--- src/rtl/fetch_pkg.sv ---
// Shared types and address-geometry helpers for the instruction-fetch cache.
package fetch_pkg;

  localparam int WORD_W = 32;

  typedef enum logic [1:0] {
    RUN       = 2'd0,
    MISS_REQ  = 2'd1,
    MISS_WAIT = 2'd2
  } fetch_state_e;

  // Byte-offset bits within a line (includes the 2 byte-in-word bits).
  function automatic int off_w(input int line_words);
    return 2 + $clog2(line_words);
  endfunction

  function automatic int idx_w(input int num_lines);
    return $clog2(num_lines);
  endfunction

  function automatic int tag_w(input int line_words, input int num_lines);
    return WORD_W - off_w(line_words) - idx_w(num_lines);
  endfunction

endpackage

--- src/rtl/fetch_cache_unit_array.sv ---
// Direct-mapped cache storage: valid bits, tags and line data with
// combinational read by index and a single synchronous line-write port.
module icache_array
  import fetch_pkg::*;
#(
  parameter int LINE_WORDS = 4,
  parameter int NUM_LINES  = 16,
  localparam int IDX_W  = idx_w(NUM_LINES),
  localparam int TAG_W  = tag_w(LINE_WORDS, NUM_LINES),
  localparam int LINE_W = WORD_W * LINE_WORDS
) (
  input  logic              Clk,
  input  logic              Rst_n,
  input  logic [IDX_W-1:0]  rd_idx_i,
  output logic              rd_valid_o,
  output logic [TAG_W-1:0]  rd_tag_o,
  output logic [LINE_W-1:0] rd_line_o,
  input  logic              wr_en_i,
  input  logic [IDX_W-1:0]  wr_idx_i,
  input  logic [TAG_W-1:0]  wr_tag_i,
  input  logic [LINE_W-1:0] wr_line_i
);

  logic [NUM_LINES-1:0] valid_q;
  logic [TAG_W-1:0]     tag_mem  [NUM_LINES];
  logic [LINE_W-1:0]    data_mem [NUM_LINES];

  // Only the valid bits are cleared; stale tags/data are masked by them.
  always_ff @(posedge Clk or negedge Rst_n) begin
    if (!Rst_n) begin
      valid_q <= '0;
    end else if (wr_en_i) begin
      valid_q[wr_idx_i] <= 1'b1;
    end
  end

  always_ff @(posedge Clk) begin
    if (wr_en_i) begin
      tag_mem[wr_idx_i]  <= wr_tag_i;
      data_mem[wr_idx_i] <= wr_line_i;
    end
  end

  assign rd_valid_o = valid_q[rd_idx_i];
  assign rd_tag_o   = tag_mem[rd_idx_i];
  assign rd_line_o  = data_mem[rd_idx_i];

endmodule

--- src/rtl/fetch_cache_unit.sv ---
// Instruction fetch stage: PC, next-PC select, direct-mapped I-cache and line-refill FSM.
// Optional hit/miss performance counters are enabled by defining FETCH_PERF_CNT_EN.
module fetch_cache_unit
  import fetch_pkg::*;
#(
  parameter int          LINE_WORDS = 4,
  parameter int          NUM_LINES  = 16,
  parameter logic [31:0] RESET_PC   = 32'h0000_0000
) (
  input  logic                           Clk,
  input  logic                           Rst_n,
  input  logic                           PCSrc,
  input  logic [31:0]                    branchTarget,
  input  logic                           stall,
  output logic [31:0]                    inst,
  output logic [31:0]                    pcOut,
  output logic                           instValid,
  output logic                           hit,
  output logic                           memReq,
  output logic [31:0]                    memAddr,
  input  logic                           memReady,
  input  logic                           memValid,
  input  logic [WORD_W*LINE_WORDS-1:0]   memData
`ifdef FETCH_PERF_CNT_EN
  ,
  output logic [31:0]                    hitCount,
  output logic [31:0]                    missCount
`endif
);

  localparam int OFF_W  = off_w(LINE_WORDS);
  localparam int IDX_W  = idx_w(NUM_LINES);
  localparam int TAG_W  = tag_w(LINE_WORDS, NUM_LINES);
  localparam int WSEL_W = OFF_W - 2;
  localparam int LINE_W = WORD_W * LINE_WORDS;

  fetch_state_e state_q, state_d;
  logic [31:0]  pc_q, pc_d;
  logic [31:0]  mem_addr_q, mem_addr_d;
  logic         mem_req_q, mem_req_d;

  logic [IDX_W-1:0]  pc_idx, fill_idx;
  logic [TAG_W-1:0]  pc_tag, fill_tag, rd_tag;
  logic [WSEL_W-1:0] pc_word;
  logic              rd_valid, tag_hit, fill_en;
  logic [LINE_W-1:0] rd_line;
  logic [WORD_W-1:0] line_words [LINE_WORDS];
  logic              unused_bt;

  assign pc_idx   = pc_q[OFF_W+IDX_W-1:OFF_W];
  assign pc_word  = pc_q[OFF_W-1:2];
  assign pc_tag   = pc_q[31:OFF_W+IDX_W];
  assign fill_idx = mem_addr_q[OFF_W+IDX_W-1:OFF_W];
  assign fill_tag = mem_addr_q[31:OFF_W+IDX_W];
  assign fill_en  = (state_q == MISS_WAIT) && memValid;
  assign unused_bt = ^branchTarget[1:0];

  icache_array #(
    .LINE_WORDS (LINE_WORDS),
    .NUM_LINES  (NUM_LINES)
  ) u_array (
    .Clk        (Clk),
    .Rst_n      (Rst_n),
    .rd_idx_i   (pc_idx),
    .rd_valid_o (rd_valid),
    .rd_tag_o   (rd_tag),
    .rd_line_o  (rd_line),
    .wr_en_i    (fill_en),
    .wr_idx_i   (fill_idx),
    .wr_tag_i   (fill_tag),
    .wr_line_i  (memData)
  );

  for (genvar gi = 0; gi < LINE_WORDS; gi++) begin : g_word
    assign line_words[gi] = rd_line[gi*WORD_W +: WORD_W];
  end

  assign tag_hit   = (state_q == RUN) && rd_valid && (rd_tag == pc_tag);
  assign hit       = tag_hit;
  assign instValid = tag_hit;
  assign inst      = line_words[pc_word];
  assign pcOut     = pc_q;
  assign memReq    = mem_req_q;
  assign memAddr   = mem_addr_q;

  always_comb begin
    state_d    = state_q;
    mem_addr_d = mem_addr_q;
    case (state_q)
      RUN: begin
        if (!tag_hit) begin
          state_d    = MISS_REQ;
          mem_addr_d = {pc_q[31:OFF_W], {OFF_W{1'b0}}};
        end
      end
      MISS_REQ:  if (memReady) state_d = MISS_WAIT;
      MISS_WAIT: if (memValid) state_d = RUN;
      default:   state_d = RUN;
    endcase
    mem_req_d = (state_d == MISS_REQ);
  end

  // A redirect wins in every state; an in-flight fill still lands at mem_addr_q.
  always_comb begin
    pc_d = pc_q;
    if (PCSrc) begin
      pc_d = {branchTarget[31:2], 2'b00};
    end else if (tag_hit && !stall) begin
      pc_d = pc_q + 32'd4;
    end
  end

  always_ff @(posedge Clk or negedge Rst_n) begin
    if (!Rst_n) begin
      state_q    <= RUN;
      pc_q       <= RESET_PC;
      mem_addr_q <= '0;
      mem_req_q  <= 1'b0;
    end else begin
      state_q    <= state_d;
      pc_q       <= pc_d;
      mem_addr_q <= mem_addr_d;
      mem_req_q  <= mem_req_d;
    end
  end

`ifdef FETCH_PERF_CNT_EN
  logic [31:0] hit_cnt_q, hit_cnt_d;
  logic [31:0] miss_cnt_q, miss_cnt_d;

  always_comb begin
    hit_cnt_d  = hit_cnt_q;
    miss_cnt_d = miss_cnt_q;
    if (tag_hit && !stall && (hit_cnt_q != 32'hFFFF_FFFF)) begin
      hit_cnt_d = hit_cnt_q + 32'd1;
    end
    if ((state_q == RUN) && (state_d == MISS_REQ) && (miss_cnt_q != 32'hFFFF_FFFF)) begin
      miss_cnt_d = miss_cnt_q + 32'd1;
    end
  end

  always_ff @(posedge Clk or negedge Rst_n) begin
    if (!Rst_n) begin
      hit_cnt_q  <= '0;
      miss_cnt_q <= '0;
    end else begin
      hit_cnt_q  <= hit_cnt_d;
      miss_cnt_q <= miss_cnt_d;
    end
  end

  assign hitCount  = hit_cnt_q;
  assign missCount = miss_cnt_q;
`endif

endmodule

--- config.mk ---
export PLATFORM = ihp-sg13g2
export DESIGN_NAME = fetch_cache_unit
export DESIGN_NICKNAME = d
export VERILOG_FILES = /design/src/rtl/fetch_pkg.sv /design/src/rtl/fetch_cache_unit_array.sv /design/src/rtl/fetch_cache_unit.sv
export SDC_FILE = /design/constraint.sdc
export NUM_CORES = 2
export LEC_CHECK = 0
export BUFFER_PORTS_ARGS = -buffer_cell sg13g2_buf_2
export CORE_MARGIN = 20
export CORE_UTILIZATION = 55
export CTS_CLUSTER_DIAMETER = 200
export CTS_CLUSTER_SIZE = 4
export DETAILED_ROUTE_END_ITERATION = 10
export PLACE_DENSITY_LB_ADDON = 0.3
export SYNTH_ARGS = -nofsm -noshare
export SYNTH_HDL_FRONTEND = slang
export SYNTH_SLANG_ARGS = --single-unit
--- constraint.sdc ---
create_clock -name Clk -period 4.6 [get_ports Clk]
set_input_delay 0.46 -clock Clk [delete_from_list [all_inputs] [get_ports Clk]]
set_output_delay 0.46 -clock Clk [all_outputs]
set_load 0.02 [all_outputs]
==> impl_metrics.env <==
export IMPL_num_vias=70500
export IMPL_gp_congestion=0.507
export IMPL_dieHeight_um=661
export IMPL_path_cells="buf_1 > buf_2 > buf_1 > buf_1 > buf_1 > mux4_1 > and2_1 > a21oi_1 > mux4_1 > a21oi_1 > buf_2"
export IMPL_r2r_cells=15
export IMPL_grt_usage_pct=12.9
export IMPL_core_um2=382000
export IMPL_synth_seq_area_share_pct=57.9
export IMPL_first_global_vias=77800
export IMPL_status="finished with violations"
export IMPL_powerDensity_nw_per_um2=324
export IMPL_grt_overflow_total=0
export IMPL_cts_setup_buffers=0
export IMPL_path_clk_slew_ns=0.02
export IMPL_setup_violations=0
export IMPL_cts_root_buf="buf_16"
export IMPL_synth_top_area_share_pct=57.9
export IMPL_min_path_type="in -> reg"
export IMPL_die_area_um2=437000
export IMPL_dp_hpwl_um=330000
export IMPL_worstReg2RegStart="pcOut[5]"
export IMPL_layout_common_cells="2675 x mux2_1, 2508 x dfrbpq_1, 2432 x tiehi"
export IMPL_finalPower_mw=86.7
export IMPL_area_delta_synth_final_pct=26.4
export IMPL_synth_ff_type="dfrbpq_1"
export IMPL_synth_area_leader_cell="dfrbpq_1"
export IMPL_reg2reg_to="memAddr[26]"
export IMPL_cts_buffer_depth=4
export IMPL_pre_cts_ws_ns=0.841
export IMPL_htree_levels=7
export IMPL_crit_arrival_ns=3.67
export IMPL_maxCapViolations=0
export IMPL_fin_worst_skew_ns=0.0126
export IMPL_ir_drop_mv=11.5
export IMPL_hold_path_depth=3
export IMPL_avgViaCountPerCell=6.27
export IMPL_cts_tree="built"
export IMPL_fp_dieW_um=661
export IMPL_fin_crit_sh_pct=89.7
export IMPL_rsz0062_at_grt="false"
export IMPL_synth_seq_cells=2508
export IMPL_min_from="branchTarget[6]"
export IMPL_leakage_nw=9570
export IMPL_ios=265
export IMPL_final_common_cell="mux2_1"
export IMPL_insertion_delay_ns=0.49
export IMPL_fp_row_count=163
export IMPL_path_class="reg -> out"
export IMPL_io_buffer_count=256
export IMPL_syn_area_um2=212000
export IMPL_rrSetupSlack_ns=0.82
export IMPL_syn_mean_instance_area_um2=28.1
export IMPL_drv_slew=0
export IMPL_critPathRequiredTime_ns=4.14
export IMPL_routedWlPerCell_um=39.9
export IMPL_drv_fanout=1
export IMPL_initial_utilization_pct=55.5
export IMPL_synthCells=7555
export IMPL_place_area_um2=232000
export IMPL_timing_critical_path_from="pcOut[6]"
export IMPL_critPathMostFrequentCell="buf_1"
export IMPL_grt_start_max_net_pins=17
export IMPL_synth_cell_types=41
export IMPL_cts_inserted_buffers=772
export IMPL_ys_warn_count=1
export IMPL_nNetsFinal=11400
export IMPL_fin_crit_ns=4.13
export IMPL_max_stage_delay_ns=0.39
export IMPL_worstSetupEndpointType="primary output"
export IMPL_fin_setup_tns_ns=0
export IMPL_cp_start_kind="flop"
export IMPL_path_max_fanout=8
export IMPL_clock_sinks=2508
export IMPL_tap_cells=0
export IMPL_critical_path_slowest_cell="buf_1"
export IMPL_slew_headroom_pct=40.4
export IMPL_drive_gt1_share_pct=10.3
export IMPL_antenna_found_initial=37
export IMPL_fmax_ghz=0.242
export IMPL_synth_area_top_cells="dfrbpq_1 58%, mux2_1 23%, mux4_1 12%"
export IMPL_finalHoldViolCount=0
export IMPL_drt_first_pass_iters=7
export IMPL_ant_nets=0
export IMPL_nFillCells=14600
export IMPL_fin_hold_ws_ns=0.162
export IMPL_violations="max-fanout violations"
export IMPL_layout_setup_ws_ns=0.474
export IMPL_drt_wl_total_um=449000
export IMPL_grt_pass1_wl_um=654000
export IMPL_drc=0
export IMPL_first_iter_violations=3409
export IMPL_worstMarginPinSlew_ns=1.49
export IMPL_worst_hold_path_endpoint="pcOut[6]"
export IMPL_finalInstanceArea_um2=268000
through the flow:
stage | utilization [%] | instances
floorplan | - | 9991
global placement | 60.7 | 10500
detailed placement | 60.7 | 10500
CTS | 70.1 | 11300
global route | 70.1 | 11300
finish | 70.1 | 11300
flip-flops by register name, summed over array words and instances, names as in the netlist:
register	flops
u_array.data_mem	2048
u_array.tag_mem	384
pcOut	30
memAddr	28
u_array.valid_q	16
state_q	2
power by group:
group | internal [mW] | switching, mW | total (mW)
clock | 24.7 | 9.02 | 33.7
sequential | 39.1 | 2.56 | 41.6
combinational | 6.86 | 4.51 | 11.4
per-layer routing:
layer / track usage (%) / wire length [um] / vias to the layer above
Metal1: - / - / 35500
Metal5: 0 / 423 / -
Metal2: 30.2 / 232000 / 33800
Metal3: 21.9 / 207000 / 1147
Metal4: 0.209 / 8360 / 56
cell usage after synthesis, types with 10 or more instances:
cell      count
and2_1      109
dfrbpq_1   2508
nand3_1      47
buf_8        24
nor2_1       90
buf_2       194
buf_16       21
mux4_1      657
mux2_1     2675
o21ai_1      59
a21oi_1     158
buf_4        14
buf_1       648
or2_1        26
a22oi_1      15
inv_1        24
xnor2_1      20
or4_1        10
nand2b_1     62
nand4_1      28
nor2b_1      11
nor3_1       24
a221oi_1     12
nand2_1      77
timing repair:
item | CTS | global route
resized for setup | 0 | 1
hold endpoints to repair | 6 | 0
setup endpoints to repair | 0 | 1
hold buffers | 6 | 0
kinds of logic after synthesis:
family          after synthesis  synth area share, %
compound gates              245                 1.09
xor+xnor                     24                0.164
buf+inv                     928                 3.93
flops                      2508                 57.9
mux                        3333                 34.7
other cells                   2              0.00684
simple gates                515                 2.18
area by class of cell:
| cell class | count | area, um^2 | share of cell area, % |
|---|---|---|---|
| Tie cell | 2438 | 17700 | 6.60 |
| Timing Repair Buffer | 1375 | 10800 | 4.04 |
| Sequential cell | 2508 | 123000 | 45.8 |
| Multi-Input combinational cell | 4117 | 80900 | 30.2 |
| Clock buffer | 785 | 35600 | 13.3 |
| Inverter | 27 | 152 | 0.0569 |
| Antenna cell | 3 | 16.3 | 0.00609 |
worst max-delay path, delay by kind of cell, from the launching register on:
kind,cells,cell delay (ns)
compound gates,2,0.34
buf+inv,6,1.72
flops,1,0.33
mux,2,0.66
simple gates,1,0.09
worst max-delay path by stage:
stage                     slack [ns]        to  cells after the start
final                           0.47  inst[21]                     11
after global routing            0.13  inst[21]                     11
after CTS                       0.18  inst[21]                     11
after detailed placement        0.84  inst[21]                     11
after global placement          0.86  inst[21]                     11
after floorplan                 2.28  inst[13]                     11
Note: power is estimated with default switching activity, not from simulation.
